===== src/rtl/cdb_arbiter.sv =====
// -----------------------------------------------------------------------------
// cdb_arbiter
//
// Writeback arbiter for the common data bus (CDB). The functional units
// (0=add, 1=mul, 2=div, 3=br, 4=mem) offer completed results over a
// valid/ready handshake. At most one result is granted per cycle. The winner's
// payload is registered and broadcast one cycle later to the RAT, the physical
// register file, the reservation stations and the ROB.
//
// Grant selection:
//   default                  round-robin; rr_ptr names the highest-priority
//                            requester and moves to winner+1 after each grant.
//   CDB_ARB_FIXED_PRIO_EN    when this macro is defined, fixed priority is
//                            used instead (mem > br > div > mul > add) and
//                            there is no rr_ptr. Starvation is possible.
//
// Ports:
//   clk, rst              clock; synchronous active-high reset
//   global_branch_signal  branch flush; suppresses this cycle's grant
//   req_valid[i]          requester i offers a result
//   req_ready[i]          requester i is granted this cycle (one-hot or zero,
//                         combinational)
//   req_rd/pd/data/rob_idx[i]  payload of requester i
//   cdb_valid             registered broadcast valid (one cycle per grant)
//   cdb_regf_we           cdb_valid && cdb_rd != 0
//   cdb_rd/pd/data/rob_idx  registered broadcast payload (held between grants)
//   cdb_src               index of the requester that produced the broadcast
// -----------------------------------------------------------------------------
module cdb_arbiter #(
  parameter int NUM_REQ       = 5,
  parameter int PHYS_REG_BITS = 6,
  parameter int ROB_IDX_BITS  = 5
) (
  input  logic                       clk,
  input  logic                       rst,
  input  logic                       global_branch_signal,
  input  logic [NUM_REQ-1:0]         req_valid,
  output logic [NUM_REQ-1:0]         req_ready,
  input  logic [4:0]                 req_rd      [NUM_REQ],
  input  logic [PHYS_REG_BITS-1:0]   req_pd      [NUM_REQ],
  input  logic [31:0]                req_data    [NUM_REQ],
  input  logic [ROB_IDX_BITS-1:0]    req_rob_idx [NUM_REQ],
  output logic                       cdb_valid,
  output logic                       cdb_regf_we,
  output logic [4:0]                 cdb_rd,
  output logic [PHYS_REG_BITS-1:0]   cdb_pd,
  output logic [31:0]                cdb_data,
  output logic [ROB_IDX_BITS-1:0]    cdb_rob_idx,
  output logic [$clog2(NUM_REQ)-1:0] cdb_src
);

  localparam int SRC_W = $clog2(NUM_REQ);

  logic             grant_any;
  logic [SRC_W-1:0] grant_idx;

`ifndef CDB_ARB_FIXED_PRIO_EN
  logic [SRC_W-1:0] rr_ptr;
  logic [SRC_W-1:0] rr_ptr_next;
`endif

  // Winner selection. Reset and flush both force "no grant", which keeps
  // req_ready low and blocks capture and pointer movement in one place.
  always_comb begin
    // NOTE: every variable written here gets a default first so no path can
    // leave it unassigned and infer a latch.
    grant_any = 1'b0;
    grant_idx = '0;
`ifdef CDB_ARB_FIXED_PRIO_EN
    // Ascending scan: the last valid index seen is the highest one, which is
    // the highest-priority requester.
    for (int i = 0; i < NUM_REQ; i++) begin
      if (req_valid[i]) begin
        grant_any = 1'b1;
        grant_idx = SRC_W'(i);
      end
    end
`else
    // Scan rr_ptr, rr_ptr+1, ... with wrap-around; first valid wins.
    for (int k = 0; k < NUM_REQ; k++) begin
      int idx;
      idx = int'(rr_ptr) + k;
      if (idx >= NUM_REQ) idx = idx - NUM_REQ;
      if (!grant_any && req_valid[idx[SRC_W-1:0]]) begin
        grant_any = 1'b1;
        grant_idx = idx[SRC_W-1:0];
      end
    end
`endif
    if (rst || global_branch_signal) begin
      grant_any = 1'b0;
      grant_idx = '0;
    end
  end

  always_comb begin
    req_ready = '0;
    if (grant_any) req_ready[grant_idx] = 1'b1;
  end

`ifndef CDB_ARB_FIXED_PRIO_EN
  // Pointer moves just past the winner so it becomes lowest priority next.
  always_comb begin
    if (grant_idx == SRC_W'(NUM_REQ - 1)) rr_ptr_next = '0;
    else                                   rr_ptr_next = grant_idx + SRC_W'(1);
  end
`endif

  // Output register. Payload holds between grants; only cdb_valid pulses.
  always_ff @(posedge clk) begin
    // NOTE: sequential state uses non-blocking assignments so every register
    // samples pre-edge values regardless of statement order.
    if (rst) begin
      cdb_valid   <= 1'b0;
      cdb_regf_we <= 1'b0;
      cdb_rd      <= '0;
      cdb_pd      <= '0;
      cdb_data    <= '0;
      cdb_rob_idx <= '0;
      cdb_src     <= '0;
`ifndef CDB_ARB_FIXED_PRIO_EN
      rr_ptr      <= '0;
`endif
    end else begin
      cdb_valid   <= grant_any;
      // Results to x0 are still broadcast (the ROB needs them) but must not
      // write the register file.
      cdb_regf_we <= grant_any && (req_rd[grant_idx] != 5'd0);
      if (grant_any) begin
        cdb_rd      <= req_rd[grant_idx];
        cdb_pd      <= req_pd[grant_idx];
        cdb_data    <= req_data[grant_idx];
        cdb_rob_idx <= req_rob_idx[grant_idx];
        cdb_src     <= grant_idx;
`ifndef CDB_ARB_FIXED_PRIO_EN
        rr_ptr      <= rr_ptr_next;
`endif
      end
    end
  end

endmodule


===== config.mk =====
export PLATFORM = asap7
export DESIGN_NAME = cdb_arbiter
export DESIGN_NICKNAME = d
export VERILOG_FILES = /design/src/rtl/cdb_arbiter.sv
export SDC_FILE = /design/constraint.sdc
export NUM_CORES = 1
export LEC_CHECK = 0
export BUFFER_PORTS_ARGS = -buffer_cell BUFx2_ASAP7_75t_R
export CORE_MARGIN = 1
export CORE_UTILIZATION = 45
export CORNER = TC
export CTS_BUF_LIST = BUFx8_ASAP7_75t_R BUFx16f_ASAP7_75t_R
export CTS_CLUSTER_SIZE = 8
export DETAILED_ROUTE_END_ITERATION = 8
export GPL_ROUTABILITY_DRIVEN = 0
export GPL_TIMING_DRIVEN = 0
export HOLD_SLACK_MARGIN = 12.0
export PLACE_DENSITY = 0.87
export SYNTH_ARGS = -nofsm -noshare
export SYNTH_HDL_FRONTEND = slang
export SYNTH_SLANG_ARGS = --single-unit

===== constraint.sdc =====
# times in ps, capacitances in fF
create_clock -name clk -period 670 [get_ports clk]
set_clock_uncertainty 15 [all_clocks]
set_input_delay 0 -clock clk [delete_from_list [all_inputs] [get_ports clk]]
set_output_delay 0 -clock clk [all_outputs]
set_load 1 [all_outputs]

**Word-level counts from Yosys, hierarchy flattened**

Cells that the tools add are included.

- Bits in registers: 56
- Bits of input ports: 248
- Word-level logic and storage cells: 88

- Mux-type cells: 43
- Eq/ne operators: 1
- Reduce and logical (&&, ||, !) cells: 12
- $add $sub $neg: 10
- Bitwise logic cells: 1
- $lt $le $gt $ge: 13

Operators by type and width:

| operator | number |
|---|---|
| $bmux W32 S3 | 1 |
| $mux W32 | 2 |
| $mux W3 | 12 |
| $bmux W5 S3 | 2 |
| $mux W5 | 5 |
| $lt A3 B4 Y1 const B | 6 |
| $bmux W6 S3 | 1 |
| $ge A4 B3 Y1 const B | 4 |
| $bmux W1 S3 | 5 |
| $sub A3 B3 Y3 const B | 5 |
| $mux W1 | 12 |
| $mux W6 | 2 |
| $add A3 B2 Y4 const B | 2 |
| $logic_and A1 B1 Y1 | 6 |
| $reduce_bool A5 Y1 | 1 |
| $add A3 B1 Y4 const B | 1 |
| $add A3 B3 Y4 const B | 1 |
| $ge A4 B4 Y1 const B | 1 |
| $logic_not A1 Y1 | 4 |
| $not A3 Y4 | 1 |
| $add A3 B1 Y3 const B | 1 |
| $demux W1 S3 | 1 |
| $eq A3 B3 Y1 const B | 1 |
| $ge A3 B1 Y1 const B | 1 |
| 2 further kinds | 2 |

**Logic depth before layout (Yosys ltp)**

- Depth in word-level cells: 24
- Depth in mapped cells: 14

**Worst setup path after synthesis**

OpenSTA, ideal clock, no wires.

- Path kind: flip-flop to flip-flop
- From: reg rr_ptr[1]
- To: reg cdb_regf_we
- Data required time: 635.1 ps
- Stages on the path, launching flop included: 14
- Slack: 178.0 ps
- Arrival: 457.1 ps
- Period minus slack after synthesis: 492.0 ps
- Path buffers: 2
- Path through: DFFHQNx1 > BUFx6f > NOR2x1 > AO32x1 > OR3x1 > OA211x2 > OR4x1 > NAND3x2 > OAI21x1 > BUFx3 > OR3x1 > OA211x2 > OAI22x1 > OA31x2

- Cells in the longest elaborated chain, start to end: 24
- Elaborated cells on any way between the ends: 55

Ends and longest elaborated chain:

| element | RTL line | source |
|---|---|---|
| from (decl) | 58 | `logic [SRC_W-1:0] rr_ptr;` |
| from (signal assigned) | 136 | `rr_ptr <= rr_ptr_next;` |
| branches (longest 23 deep; another with $add A3 B1 Y4) | -- |  |
| $logic_and A1 B1 Y1 (*) | 128 | `cdb_regf_we <= grant_any && (req_rd[grant_idx] != 5'd0);` |
| to (signal assigned) | 128 |  |
| to (decl) | 44 | `output logic cdb_regf_we,` |

Mark *: on every way between the ends. The select of a mux whose other input is x is not followed.
A chain may end at the register's enable or synchronous reset.

**Final worst setup path**

- From: reg rr_ptr[0]
- To: reg cdb_regf_we

The elaborated chain is that of the path after synthesis.

==> metrics.txt <==
slew at the pin closest to its max-slew limit 72.4 ps; DRC 0; PwrDens 7050 nW/um2; Synth cell types 38; ys flop type DFFHQNx1; largest net degree at the start of global routing 16; WL M3 1290 um; Area after DPL 94.6 um2; fillcell total between 700 and 800; CTS tree built; PortBufs 305; leakage about 0.1 uW; die area 209 um2; Syn Inst Count 619; most common cell after layout, fill and taps aside BUFx2; P_sw 298 uW; nets 1,331; Synth top area share about a quarter; critical path's largest stage delay 73 ps; crit path max fanout 10; num rows 45; minimum clock period 564 ps; pre-CTS WS 145 ps; post-route ant nets 0; first-pass GRT wire length 4250 um; commonest cells after routing, fill and taps aside 503 x BUFx2, 100 x AO21x1, 71 x INVx1; initial core utilization 46.2%; Die Height 14.5 um; routed length per instance 2.42 um; Vias/cell 7.57; top cells by area, synth DFFHQNx1 23%, AO21x1 13%, AO221x1 8.6%, AO32x1 8.4%, AND2x2 7.4%; most used cell, CP BUFx2; RSZ-0062 raised after global routing no; DR iter-0 viols approximately 400; antenna cells 0; H-tree Lvls 2; Fin. Hold Viols 0; Final Setup Violations 0; fmax roughly 1.8 GHz; Startpoint Class flip-flop; M4 Wirelength 560 um; CP Data Arrival Time 589 ps; Pre-Repair DR Iteration Count 7; Finished Cell Area about 110 um2; R2R depth 17; clk root buf BUFx8; Area growth syn-to-layout 52.9%; Synth Net Count 867; Seq/Total Area, Yosys 23.4%; CP Capture Type flip-flop; clk sinks 56; Inserted Clock Buffers 5; share of layout cells above drive strength 1 a little under two thirds; final core occ 70.7%; Die Wd 14.5 um; clk slew on worst S/H paths 20 ps; syn_area_per_cell approximately 0.11 um2; Sw Share 39.6%; status finished clean; M2 WL between 800 and 900 um; critical path class reg2reg; Tcrit/Tclk final between 80% and 90%; DP Wirelength 2090 um; clock latency on the worst-skew pair approximately 50 ps; Yosys warning count 1; Routed Wire Length 2840 um; Setup TNS 0 ps; global route overflow 0; Slew Viols, Final 0; Synth area leader DFFHQNx1; Rel. slew slack 77.4%; vias in the first global route ~8,000; Core Area 151 um2; Peak supply drop 2.48 mV; total track usage about 16%; io pins between 300 and 400; Logic pwr share 70.4%; Int Pwr 455 uW; Worst path slowest cell DFFHQNx1; Max Buffers Root-to-Sink 2; Flop pwr share 21.9%; hold path depth 5; Async S/R FF share, synth 0%; synthesized flop and latch total 56; critical path required time 695 ps; clock group share of total power 7.7%; worst setup margin 106 ps; cell area after synthesis 69.8 um2; vias approximately 8,900; HP Class in2reg; total of max-cap violations 0; CP cell instances INVx1 > BUFx3 > NAND2x1 > INVx1 > AO32x1 > OR4x1 > NAND3x2 > OAI21x1 > NOR2x2 > BUFx3 > BUFx6f > AOI221x1 > BUFx2 > AOI21x1 > BUFx2 > OA31x2 > BUFx2
[worst max-delay path: cells and delay by family, from the launching register on]
family	cells	cell delay, ps
compound gates	5	130
simple gates	4	121
buf+inv	8	209
flops	1	73
[power groups by stage]
stage / logic (uW) / registers (uW) / clock network (uW)
floorplan: 365 / 167 / 0
global placement: 470 / 168 / 0
detailed placement: 473 / 168 / 0
CTS: 517 / 164 / 57.9
global route: 547 / 166 / 60.7
finish: 529 / 165 / 58.3
[sequential cells by signal, summed over array words and instances, names as in the netlist]
name,flops
cdb_rob_idx,5
cdb_data,32
cdb_regf_we,1
cdb_src,3
cdb_valid,1
rr_ptr,3
cdb_rd,5
cdb_pd,6
[through the flow]
step,total power (uW),hold WS (ps),instances
3_5_place_dp,641,24.0,1014
3_3_place_gp,638,23.7,1014
6_report,752,12.7,1173
2_1_floorplan,533,-5.96,619
4_1_cts,740,12.1,1173
5_1_grt,774,12.9,1173
[synthesized netlist by cell type (all sizes together), types with 5 or more instances]
library cell and instances:
NAND2 16, DFFHQN 56, OR4 5, AND2 59, BUF 57, INV 71
AO221 41, NOR2 19, OAI21 6, OA211 19, OA31 9, OA21 14
AO21 100, AO32 50, AOI21 5, OR2 57, AND3 6, OR3 9
[metal layers]
layer  part of all wire (%)  GRT usage, %  vias to the layer above
M7                    0.070         0.109                        -
M2                       28          34.2                     4400
M5                      6.4          5.93                       10
M1                        -             -                     3174
M4                       20          6.30                      213
M3                       45          31.4                     1079
M6                     0.18        0.0305                        2
[cell families after synthesis]
family / after synthesis / share of synthesized area [%]
AOI/OAI and AO/OA: 255 / 42.1
adders and majority gates: 1 / 0.188
xor gates and xnor gates: 1 / 0.230
and+or+nand+nor: 178 / 23.2
DFF: 56 / 23.4
buffers and inverters: 128 / 10.8
[worst paths after layout]
path,start,endpoint,slack (ps)
max,rr_ptr[0],cdb_regf_we,106
min,req_pd[26],cdb_pd[2],13
max reg2reg,rr_ptr[0],cdb_regf_we,106
min reg2reg,cdb_rd[2],cdb_rd[2],51
[what timing repair did]
action | in CTS | in global routing
hold endpoints to repair | 50 | 0
resized for setup | 0 | 0
hold buffers | 152 | 0
setup buffers | 0 | 0
[cell type report]
type	instances	area, um2	area share (%)
Timing Repair Buffer	457	33.3	31.2
Clock inverter	2	0.102	0.0957
Inverter	71	3.12	2.92
Tap cell	90	2.62	2.46
Multi-Input combinational cell	435	45.9	43.0
Clock buffer	5	0.875	0.820
Sequential cell	56	16.3	15.3
Buffer	57	4.43	4.15
Power figures use the tool's default switching activity.
